===== src/rtl/serial_adder_seq.sv =====
// Bit-serial adder: feeds full_adder LSB-first, one bit pair per clock; optional SERIAL_ADDER_OVF_EN adds out_overflow.
// Latency: start at edge 0, busy cycles 1..WIDTH, out_done pulse in cycle WIDTH+1.
// Backpressure: none; in_start is honoured only in IDLE, otherwise dropped.

module full_adder (
   input  logic in_bit1,
   input  logic in_bit2,
   input  logic in_carry,
   output logic out_sum,
   output logic out_carry
);
   assign out_sum   = in_bit1 ^ in_bit2 ^ in_carry;
   assign out_carry = (in_bit1 & in_bit2) | (in_carry & (in_bit1 ^ in_bit2));
endmodule

module serial_adder_seq #(
   parameter int WIDTH = 8
) (
   input  logic             in_clk,
   input  logic             in_rst_n,
   input  logic             in_start,
   input  logic [WIDTH-1:0] in_a,
   input  logic [WIDTH-1:0] in_b,
   input  logic             in_carry,
   output logic             out_busy,
   output logic             out_done,
   output logic [WIDTH-1:0] out_sum,
   output logic             out_carry
`ifdef SERIAL_ADDER_OVF_EN
   ,
   output logic             out_overflow
`endif
);

   localparam int CW = $clog2(WIDTH) + 1;

   typedef enum logic [1:0] {IDLE, SHIFT, DONE} state_t;

   state_t           state, state_nxt;
   logic [WIDTH-1:0] a_sh, b_sh, sum_sh;
   logic             c_reg;
   logic [CW-1:0]    cnt;
   logic             fa_sum, fa_carry;
   logic             last_bit;

   assign last_bit = (cnt == CW'(WIDTH - 1));

   full_adder u_fa (
      .in_bit1  (a_sh[0]),
      .in_bit2  (b_sh[0]),
      .in_carry (c_reg),
      .out_sum  (fa_sum),
      .out_carry(fa_carry)
   );

   always_ff @(posedge in_clk or negedge in_rst_n) begin
      if (!in_rst_n) state <= IDLE;
      else           state <= state_nxt;
   end

   always_comb begin
      state_nxt = state;
      out_busy  = 1'b0;
      out_done  = 1'b0;
      case (state)
         IDLE:  if (in_start) state_nxt = SHIFT;
         SHIFT: begin
            out_busy = 1'b1;
            if (last_bit) state_nxt = DONE;
         end
         DONE: begin
            out_done  = 1'b1;
            state_nxt = IDLE;
         end
         default: state_nxt = IDLE;
      endcase
   end

   always_ff @(posedge in_clk or negedge in_rst_n) begin
      if (!in_rst_n) begin
         a_sh      <= '0;
         b_sh      <= '0;
         sum_sh    <= '0;
         c_reg     <= 1'b0;
         cnt       <= '0;
         out_sum   <= '0;
         out_carry <= 1'b0;
`ifdef SERIAL_ADDER_OVF_EN
         out_overflow <= 1'b0;
`endif
      end else begin
         case (state)
            IDLE: if (in_start) begin
               a_sh   <= in_a;
               b_sh   <= in_b;
               c_reg  <= in_carry;
               cnt    <= '0;
               sum_sh <= '0;
            end
            SHIFT: begin
               sum_sh <= {fa_sum, sum_sh[WIDTH-1:1]};
               c_reg  <= fa_carry;
               a_sh   <= {1'b0, a_sh[WIDTH-1:1]};
               b_sh   <= {1'b0, b_sh[WIDTH-1:1]};
               cnt    <= cnt + 1'b1;
               if (last_bit) begin
                  out_sum   <= {fa_sum, sum_sh[WIDTH-1:1]};
                  out_carry <= fa_carry;
`ifdef SERIAL_ADDER_OVF_EN
                  // c_reg here is the carry into the MSB
                  out_overflow <= c_reg ^ fa_carry;
`endif
               end
            end
            default: ;
         endcase
      end
   end

endmodule


===== config.mk =====
export PLATFORM = ihp-sg13g2
export DESIGN_NAME = serial_adder_seq
export DESIGN_NICKNAME = d
export VERILOG_FILES = /design/src/rtl/serial_adder_seq.sv
export SDC_FILE = /design/constraint.sdc
export NUM_CORES = 1
export LEC_CHECK = 0
export ABC_CLOCK_PERIOD_IN_PS = 1000
export BUFFER_PORTS_ARGS = -buffer_cell sg13g2_buf_2
export CAP_MARGIN = 20
export CELL_PAD_IN_SITES_DETAIL_PLACEMENT = 0
export CELL_PAD_IN_SITES_GLOBAL_PLACEMENT = 1
export CORE_ASPECT_RATIO = 1.1
export CORE_MARGIN = 20
export CORE_UTILIZATION = 42
export CTS_BUF_LIST = sg13g2_buf_8
export DETAILED_ROUTE_END_ITERATION = 8
export PLACE_DENSITY = 0.77
export SYNTH_ARGS = -nofsm -noshare
export SYNTH_HDL_FRONTEND = slang
export SYNTH_SLANG_ARGS = --single-unit
export TNS_END_PERCENT = 1

===== constraint.sdc =====
create_clock -name in_clk -period 1 [get_ports in_clk]
set_input_delay 0.05 -clock in_clk [delete_from_list [all_inputs] [get_ports in_clk]]
set_output_delay 0.05 -clock in_clk [all_outputs]
set_load 0.02 [all_outputs]

==> summary.md, run 1 <==
| Metric | Value |
|---|---|
| H-Tree Depth | 3 |
| Type of the tightest min-delay check | primary input to register |
| I/O pin count | 31 |
| Sw Pwr | 1300 uW |
| Die ar. | 16200 sq um |
| Total of max-cap violations | 0 |
| Synth top area share | 0.599 |
| Synth cell count leaders | dfrbpq_1 (39), mux2_1 (39), o21ai_1 (10) |
| Initial antenna violation count | 0 |
| Leak | 0.232 uW |
| Final antenna-violating net count | 0 |
| Share of layout cells above drive strength 1 | 0.255 |
| Finish-stage setup viols | 0 |
| Register area share after synthesis | 0.599 |
| Placed insts | 189 |
| Crit path cell chain | nand2b_1 -> buf_1 -> nor3_2 -> buf_2 -> mux2_1 |
| Synthesis-to-layout area growth | 21.2% |
| Hold_buf cts | 0 |
| Startpoint type of the worst setup path | register |
| Worst-Skew Late Latency | 0.17 ns |
| RSZ-0062 raised after global routing | true |
| N_diodes | 0 |
| CTS buffer count | 9 |
| Worst Tran Pin Value | 0.233 ns |
| Post-synthesis register bit count | 39 |
| Largest net degree at the start of global routing | 9 |
| Max-fanout violation count | 0 |
| Max Slew Vio Count | 0 |
| Yosys warning count | 1 |
| Slew HR | 0.907 |
| DRC viols | 0 |
| Via-per-instance ratio | 5.99 |
| Final period utilization | 0.966 |
| Largest regs | a_sh (8), b_sh (8), out_sum (8) |
| CP peak stage delay | 0.20 ns |
| Critical path data arrival time | 1.02 ns |
| Initial DRC count | 50 |
| Post-synth cell types | 21 |
| Status | finished clean |
| Critical path type | register to register |
| Pint | 4440 uW |
| Net Sw Frac | 0.226 |
| Synthesized instance count | 139 |
| Clk_skew | 0.00222 ns |
| Tap cells | 0 |
| Crit. End Element | register |
| Clock buffer depth | 2 |
| Routed wire length | 5.34 mm |
| Global-route wire length before repair | 8.42 mm |
| Grt total ovfl | 0 |
| DP Area | 3630 sq um |
| CTS clk-pin slew, worst paths | 0.03 ns |
| Worst VDD drop | 9.48 mV |
| Final instance area | 3870 sq um |
| Synth area leader | dfrbpq_1 |
| Detailed-route wire length per cell | 26.7 microns |
| Routability Congestion | 0.497 |
| NumNets Final | 221 |
| Delay-heaviest family, CP | simple AND/OR/NAND/NOR gates |
| Leading post-synthesis cells by cell area | dfrbpq_1 (60%), mux2_1 (22%), o21ai_1 (2.8%), nand3_1 (2.0%), nand2_1 (1.6%) |
| CP Buf/Inv Count | 2 |
| Die Ht | 131 microns |
| Flop pwr share | 0.545 |
| Syn_area_per_cell | 23.0 sq um |
| GRT Util Overall | 0.0480 |
| Final Non-Filler Cells | 200 |
| Vias | 1197 |
| Initial Util | 0.445 |
| Combinational Power Share | 0.272 |
| Power Density | 1480 nW/um^2 |
| CTS sink count | 39 |
| CTS tree | done |
| Root Driver | buf_8 |
| Core Area | 7180 sq um |
| Crit-path slowest cell | dfrbpq_2 |
| DIE WIDTH | 123 microns |
| CP Max Fanout | 6 |
| Vias in the first global route | 1326 |
| Filler cells | 390 |
| Final Util | 0.539 |
| Dpl hpwl | 4.07 mm |
| FMAX | 1040 MHz |
| First-pass iteration count of the detailed router | 4 |
| Minimum clock period | 0.966 ns |
| Final hold violations | 0 |
| Mapped cell area | 3190 sq um |
| Port bufs | 30 |
| Syn Nets | 159 |
| Clk pwr share | 0.183 |
| Row count | 23 |
| Ys flop type | dfrbpq_1 |
| WP data required | 1.05 ns |
metal layers:
| layer | wire length (microns) | vias to the layer above | GRT usage |
|---|---|---|---|
| Metal1 | - | 652 | - |
| Metal2 | 3150 | 526 | 0.131 |
| Metal5 | 1 | - | 0 |
| Metal4 | 72 | 2 | 0 |
| Metal3 | 2120 | 17 | 0.0689 |
layout by cell type, fill, tap and decap left out:
| cell | netlist | routed |
|---|---|---|
| mux2_1 | 39 | 39 |
| dfrbpq_1 | 39 | 38 |
| buf_2 | 4 | 34 |
| buf_1 | 0 | 18 |
| buf_8 | 1 | 11 |
| o21ai_1 | 10 | 10 |
| inv_1 | 7 | 7 |
| nand2_1 | 7 | 7 |
| nand3_1 | 7 | 7 |
| nor2_1 | 4 | 4 |
| nor2b_1 | 3 | 3 |
| a22oi_1 | 3 | 3 |
| a21oi_1 | 3 | 3 |
| buf_4 | 1 | 3 |
| nand2b_1 | 2 | 2 |
| or4_1 | 2 | 2 |
| xnor2_1 | 2 | 2 |
| inv_2 | 0 | 1 |
| nor3_2 | 1 | 1 |
| nand3b_1 | 1 | 1 |
| and3_1 | 1 | 1 |
| a21o_1 | 1 | 1 |
| and2_1 | 1 | 1 |
| dfrbpq_2 | 0 | 1 |
final timing paths:
path	depth (start not counted)	to	slack [ns]	from
worst max-delay path	5	out_sum[5]	0.03	state[1]
min in group asynchronous	1	out_sum[4]	0.14	in_rst_n
worst min register to register	2	sum_sh[1]	0.29	sum_sh[1]
worst max register to register	5	out_sum[5]	0.03	state[1]
max in group asynchronous	2	a_sh[2]	0.56	in_rst_n
worst min-delay path	3	a_sh[7]	0.10	in_a[7]
what timing repair did:
action | in CTS | in global routing
resized for setup | 1 | 3
pin swaps | 0 | 1
setup buffers | 1 | 0
endpoints found under the setup margin | 1 | 19
power groups by stage:
stage,logic [uW],registers (uW),clock network [uW]
after floorplan,998,3200,0
after global placement,1490,3140,0
after detailed placement,1540,3150,0
after CTS,1560,3130,1070
after global routing,1710,3180,1130
final,1560,3130,1050
kinds of logic (layout without fill, tap and decap cells):
| kind of cell | after synthesis | count (layout) | synth area share |
|---|---|---|---|
| AOI/OAI and AO/OA | 17 | 17 | 0.0511 |
| and+or+nand+nor | 29 | 29 | 0.0841 |
| xor gates and xnor gates | 2 | 2 | 0.00910 |
| DFF | 39 | 39 | 0.599 |
| muxes | 39 | 39 | 0.222 |
| buffers and inverters | 13 | 74 | 0.0352 |
metrics by stage:
stage | total power (uW) | hold WS (ns) | TNS, ns | setup slack, ns
floorplan | 4200 | 0.147 | 0 | 0.0912
global placement | 4630 | 0.273 | 0 | 0.0687
detailed placement | 4690 | 0.279 | 0 | 0.0331
CTS | 5770 | 0.101 | 0 | 0.0114
global route | 6020 | 0.116 | -0.0656 | -0.0253
finish | 5740 | 0.104 | 0 | 0.0340
tightest hold or removal path, cell delays in order:
cell and delay [ns]:
buf_2 0.06, a22oi_1 0.07, o21ai_1 0.06
cell type report:
cell class                      count  area [sq um]  area share
Clock buffer                        9           212      0.0549
Timing Repair Buffer               57           530       0.137
Multi-Input combinational cell     87          1170       0.302
Inverter                            7          39.9      0.0103
Clock inverter                      1          5.44     0.00141
Sequential cell                    39          1910       0.494
No activity file was read; power rests on OpenSTA's default activity.
==> run 2, diff against run 1 <==
--- a/config.mk
+++ b/config.mk
@@ -16,6 +16,7 @@
 export CTS_BUF_LIST = sg13g2_buf_8
 export DETAILED_ROUTE_END_ITERATION = 8
 export PLACE_DENSITY = 0.77
+export SETUP_SLACK_MARGIN = 0.2
 export SYNTH_ARGS = -nofsm -noshare
 export SYNTH_HDL_FRONTEND = slang
 export SYNTH_SLANG_ARGS = --single-unit
==> summary.md, run 2 (synthesis results as in run 1) <==
| Metric | Value |
|---|---|
| Status | finished clean |
| CTS buffer count | 9 (unchanged) |
| Most frequent cells in the layout | mux2_1 (39), dfrbpq_1 (35), buf_2 (35) |
| Hold depth | 3 (unchanged) |
| CTS sink count | 39 (unchanged) |
| Die ar. | 16200 sq um (unchanged) |
| Root Driver | buf_8 |
| Tap cells | 0 (unchanged) |
| CTS clk-pin slew, worst paths | 0.03 ns (about the same) |
| Final antenna-violating net count | 0 (unchanged) |
| Final period utilization | 0.888 (-0.0784) |
| DRT Metal2 WL | 3.31 mm (+5.2%) |
| Core Area | 7180 sq um (unchanged) |
| FMAX | 1130 MHz (+8.8%) |
| Port bufs | 30 (unchanged) |
| Share of layout cells above drive strength 1 | 0.259 (+0.00354) |
| Type of the tightest min-delay check | primary input to register |
| Filler cells | 403 (+3.3%) |
| Slew HR | 0.908 (about the same) |
| Most common cell after layout, fill and taps aside | mux2_1 |
| Minimum clock period | 0.888 ns (-0.0784 ns) |
| NumNets Final | 221 (unchanged) |
| Startpoint type of the worst setup path | register |
| Global-route wire length before repair | 8.87 mm (+5.4%) |
| Grt total ovfl | 0 (unchanged) |
| Die Ht | 131 microns (unchanged) |
| Metal4 wire len | 32 microns (-56%) |
| Metal3 wire len | 2.27 mm (+7.1%) |
| Reg2Reg Depth | 4 (-1) |
| Clk_skew | 0.00289 ns (+0.000668 ns) |
| Critical path type | register to register |
| CP Max Fanout | 8 (+2) |
| Final worst setup slack | 0.112 ns (+0.0784 ns) |
| Vias in the first global route | 1352 (+2.0%) |
| Initial Util | 0.445 (unchanged) |
| WP data required | 1.05 ns (about the same) |
| Setup TNS | 0 ns (unchanged) |
| Final Util | 0.540 (+0.00152) |
| H-Tree Depth | 3 (unchanged) |
| Worst Tran Pin Value | 0.231 ns (-0.00214 ns) |
| CTS tree | done |
| Max-fanout violation count | 0 (unchanged) |
| Largest net degree at the start of global routing | 9 (unchanged) |
| Initial DRC count | 55 (+10%) |
| Vias | 1240 (+3.6%) |
| Row count | 23 (unchanged) |
| DP Area | 3560 sq um (-1.7%) |
| Hold_buf cts | 0 (unchanged) |
| Detailed-route wire length per cell | 27.4 microns (+2.5%) |
| Crit. End Element | register |
| Worst VDD drop | 17.6 mV (+86%) |
| Leak | 0.230 uW (-0.96%) |
| Max Slew Vio Count | 0 (unchanged) |
| First-pass iteration count of the detailed router | 4 (unchanged) |
| DRC viols | 0 (unchanged) |
| Routed wire length | 5.62 mm (+5.1%) |
| Clock buffer depth | 2 (unchanged) |
| GRT Util Overall | 0.0508 (+0.00274) |
| N_diodes | 0 (unchanged) |
| Routability Congestion | 0.489 (-1.7%) |
| Dpl hpwl | 4.06 mm (-0.31%) |
| Final instance area | 3880 sq um (+0.28%) |
| Initial antenna violation count | 0 (unchanged) |
| RSZ-0062 raised after global routing | true |
| Largest regs | a_sh (8), b_sh (8), out_sum (8) |
| Worst-Skew Late Latency | 0.17 ns (about the same) |
| I/O pin count | 31 (unchanged) |
| Power Density | 1490 nW/um^2 (+0.69%) |
| Critical path data arrival time | 0.94 ns (-0.08 ns) |
| Final hold violations | 0 (unchanged) |
| Finish-stage setup viols | 0 (unchanged) |
| DIE WIDTH | 123 microns (unchanged) |
| Post-place setup slack | 0.0418 ns (+0.00876 ns) |
| Synthesis-to-layout area growth | 21.5% |
| Total of max-cap violations | 0 (unchanged) |
| Pwr Total | 5790 uW (+0.98%) |
| Via-per-instance ratio | 6.05 (+1.1%) |
run 2: changes by cell type in the layout (fill, tap and decap cells not counted):
cell,change
buf_8,-1
inv_1,+5
dfrbpq_1,-3
buf_1,+1
dfrbpq_2,+3
buf_2,+1
buf_4,-1
run 2: critical path, cell delays in order (launching register included):
cell	delay, ns
dfrbpq_2	0.19
nand2b_1	0.13
nor3_2	0.16
buf_8	0.13
mux2_1	0.16
run 2: final timing paths:
path	slack, ns	endpoint	start
max	0.11	out_sum[3]	state[1]
min	0.10	b_sh[7]	in_b[7]
max reg2reg	0.11	out_sum[3]	state[1]
min reg2reg	0.30	sum_sh[1]	sum_sh[1]
max in group asynchronous	0.56	b_sh[4]	in_rst_n
min in group asynchronous	0.14	b_sh[6]	in_rst_n
run 2: what timing repair did:
item / in CTS / in global routing
cloned: 0 / 0
pin swaps: 2 / 0
gates resized for setup: 7 / 0
setup endpoints to repair: 38 / 39
setup buffers: 6 / 0
run 2: per-stage QoR:
stage,hold WS (ns),std cells
4_1_cts,0.0969,205
3_5_place_dp,0.282,184
6_report,0.105,205
2_1_floorplan,0.147,139
5_1_grt,0.101,205
3_3_place_gp,0.271,184
run 2: layout make-up:
cell class,instances,area (sq um),area share
sequential,39,1920,0.494
multi-input combinational,87,1170,0.301
timing repair buffer,57,508,0.131
clock buffer,9,212,0.0547
inverter,7,39.9,0.0103
clock inverter,6,32.7,0.00842
run 2: layer usage:
layer | part of all wire | up-vias | global-route usage
Metal1 | - | 654 | -
Metal3 | 0.40 | 10 | 0.0747
Metal5 | 0 | - | 0
Metal4 | 0.0057 | 0 | 0
Metal2 | 0.59 | 576 | 0.136
run 2: where the power goes:
part	internal (uW)	switching, uW	total (uW)
Clock	678	425	1100
Combinational	839	693	1530
Sequential	2940	220	3160
==> run 3, diff against run 2 <==
--- a/config.mk
+++ b/config.mk
@@ -5,7 +5,6 @@
 export SDC_FILE = /design/constraint.sdc
 export NUM_CORES = 1
 export LEC_CHECK = 0
-export ABC_CLOCK_PERIOD_IN_PS = 1000
 export BUFFER_PORTS_ARGS = -buffer_cell sg13g2_buf_2
 export CAP_MARGIN = 20
 export CELL_PAD_IN_SITES_DETAIL_PLACEMENT = 0
@@ -15,7 +14,7 @@
 export CORE_UTILIZATION = 42
 export CTS_BUF_LIST = sg13g2_buf_8
 export DETAILED_ROUTE_END_ITERATION = 8
-export PLACE_DENSITY = 0.77
+export PLACE_DENSITY_LB_ADDON = 0.1
 export SETUP_SLACK_MARGIN = 0.2
 export SYNTH_ARGS = -nofsm -noshare
 export SYNTH_HDL_FRONTEND = slang
==> summary.md, run 3 (synthesis results as in run 1) <==
| Metric | Value |
|---|---|
| Final antenna-violating net count | 0 (unchanged) |
| Largest regs | a_sh (8), b_sh (8), out_sum (8) |
| FMAX | 1050 MHz (-6.4%) |
| Core Area | 7180 sq um (unchanged) |
| Die ar. | 16200 sq um (unchanged) |
| Most common cell after layout, fill and taps aside | mux2_1 |
| Detailed-route wire length per cell | 26.3 microns (-4.1%) |
| Power Density | 1480 nW/um^2 (-0.95%) |
| Crit. End Element | register |
| Final period utilization | 0.948 (+0.0607) |
| Grt total ovfl | 0 (unchanged) |
| Reg2Reg Depth | 4 (unchanged) |
| Routability Congestion | 0.510 (+4.3%) |
| Global-route wire length before repair | 8.73 mm (-1.5%) |
| Port bufs | 30 (unchanged) |
| Status | finished clean |
| Reg area | 1920 sq um (about the same) |
| Critical path data arrival time | 1.00 ns (+0.06 ns) |
| Multi-input gate area | 1170 sq um (+0.31%) |
| Final instance area | 3960 sq um (+2.0%) |
| Hold_sp | in_a[7] |
| Final hold violations | 0 (unchanged) |
| Final worst setup slack | 0.0516 ns (-0.0607 ns) |
| CTS sink count | 39 (unchanged) |
| CP Max Fanout | 4 (-4) |
| Slew HR | 0.917 (+0.00876) |
| Synthesis-to-layout area growth | 23.9% |
| Row count | 23 (unchanged) |
| RSZ-0062 raised after global routing | true |
| I/O pin count | 31 (unchanged) |
| Metal4 wire len | 10 microns (-69%) |
| Leak | 0.227 uW (-1.3%) |
| CP Capture Point | out_sum[4] |
| DIE WIDTH | 123 microns (unchanged) |
| R2R Path End | out_sum[4] |
| Critical Path Source | cnt[1] |
| Initial DRC count | 56 (+1.8%) |
| Hold_buf cts | 0 (unchanged) |
| DP Area | 3600 sq um (+0.97%) |
| Initial antenna violation count | 0 (unchanged) |
| WP data required | 1.05 ns (about the same) |
| First-pass iteration count of the detailed router | 4 (unchanged) |
| Total of max-cap violations | 0 (unchanged) |
| Die Ht | 131 microns (unchanged) |
| Worst VDD drop | 7.95 mV (-55%) |
| Share of layout cells above drive strength 1 | 0.278 (+0.0198) |
| Clk_skew | 0.00329 ns (+0.000408 ns) |
| H-Tree Depth | 3 (unchanged) |
| Worst Tran Pin Value | 0.209 ns (-0.0220 ns) |
| Startpoint type of the worst setup path | register |
| Setup TNS | 0 ns (unchanged) |
| Most frequent cells in the layout | mux2_1 (39), buf_2 (38), dfrbpq_1 (34) |
| Clock buffer depth | 2 (unchanged) |
| NumNets Final | 227 (+2.7%) |
| Root Driver | buf_8 |
| Via-per-instance ratio | 5.66 (-6.5%) |
| Max Slew Vio Count | 0 (unchanged) |
| Minimum clock period | 0.948 ns (+0.0607 ns) |
| Dpl hpwl | 3.99 mm (-1.8%) |
| DRT Metal2 WL | 3.11 mm (-6.1%) |
| CTS tree | done |
| Filler cells | 390 (-3.2%) |
| Routed wire length | 5.57 mm (-0.85%) |
| Tap cells | 0 (unchanged) |
| Finish-stage setup viols | 0 (unchanged) |
| Reg2reg start | cnt[1] |
| Critical path type | register to register |
| Vias | 1199 (-3.3%) |
| Pwr Total | 5850 uW (+1.0%) |
| GRT Util Overall | 0.0505 (-0.000312) |
| Largest net degree at the start of global routing | 9 (unchanged) |
| DRC viols | 0 (unchanged) |
| CTS clk-pin slew, worst paths | 0.03 ns (about the same) |
| N_diodes | 0 (unchanged) |
| Vias in the first global route | 1317 (-2.6%) |
| Metal3 wire len | 2.45 mm (+7.8%) |
| R2r setup slk | 0.05 ns (-0.06 ns) |
| Post-place setup slack | 0.0313 ns (-0.0105 ns) |
| Worst-Skew Late Latency | 0.17 ns (about the same) |
| Type of the tightest min-delay check | primary input to register |
| Max-fanout violation count | 0 (unchanged) |
| Initial Util | 0.445 (unchanged) |
| CTS buffer count | 9 (unchanged) |
==> run 3: cell types whose count changed in the layout (fill, tap and decap cells not counted), sizes merged <==
cell / delta
buf: +6
inv: +1
==> run 3: critical path: stages, from the launching register on <==
cell and delay (ns):
dfrbpq_2 0.19, nand3_1 0.13, nor3_2 0.19, buf_2 0.15, mux2_1 0.17
==> run 3: report_power, final <==
| group | switching (uW) | internal (uW) |
|---|---|---|
| combinational | 717 | 867 |
| sequential | 207 | 2940 |
| clock | 436 | 681 |
==> run 3: routing by layer <==
layer	up-vias	GRT usage	part of all wire
Metal1	664	-	-
Metal5	-	0	0
Metal4	0	0	0.0018
Metal2	533	0.128	0.56
Metal3	2	0.0802	0.44
==> run 3: per-stage QoR <==
stage | instances | util | hold WS, ns
2_1_floorplan | 139 | - | 0.147
3_3_place_gp | 184 | 0.499 | 0.273
3_5_place_dp | 186 | 0.501 | 0.284
4_1_cts | 210 | 0.548 | 0.0999
5_1_grt | 212 | 0.551 | 0.105
6_report | 212 | 0.551 | 0.112
==> run 3: area by class of cell <==
cell class / count / share of cell area
Clock buffer: 9 / 0.0537
Clock inverter: 7 / 0.00963
Inverter: 7 / 0.0101
Multi-Input combinational cell: 87 / 0.296
Sequential cell: 39 / 0.485
Timing Repair Buffer: 63 / 0.145
==> run 3: how the worst min path moves through the flow <==
stage	cells after the start	slack [ns]	to
3_3_place_gp	3	0.27	a_sh[7]
5_1_grt	3	0.11	a_sh[7]
2_1_floorplan	0	0.15	a_sh[0]
6_report	3	0.11	a_sh[7]
3_5_place_dp	2	0.28	sum_sh[1]
4_1_cts	3	0.1	a_sh[7]
==> run 3: what timing repair did <==
item,4_1_cts,5_1_grt
setup endpoints to repair,37,39
gates resized for setup,7,3
setup buffers,8,2
pin swaps,2,2
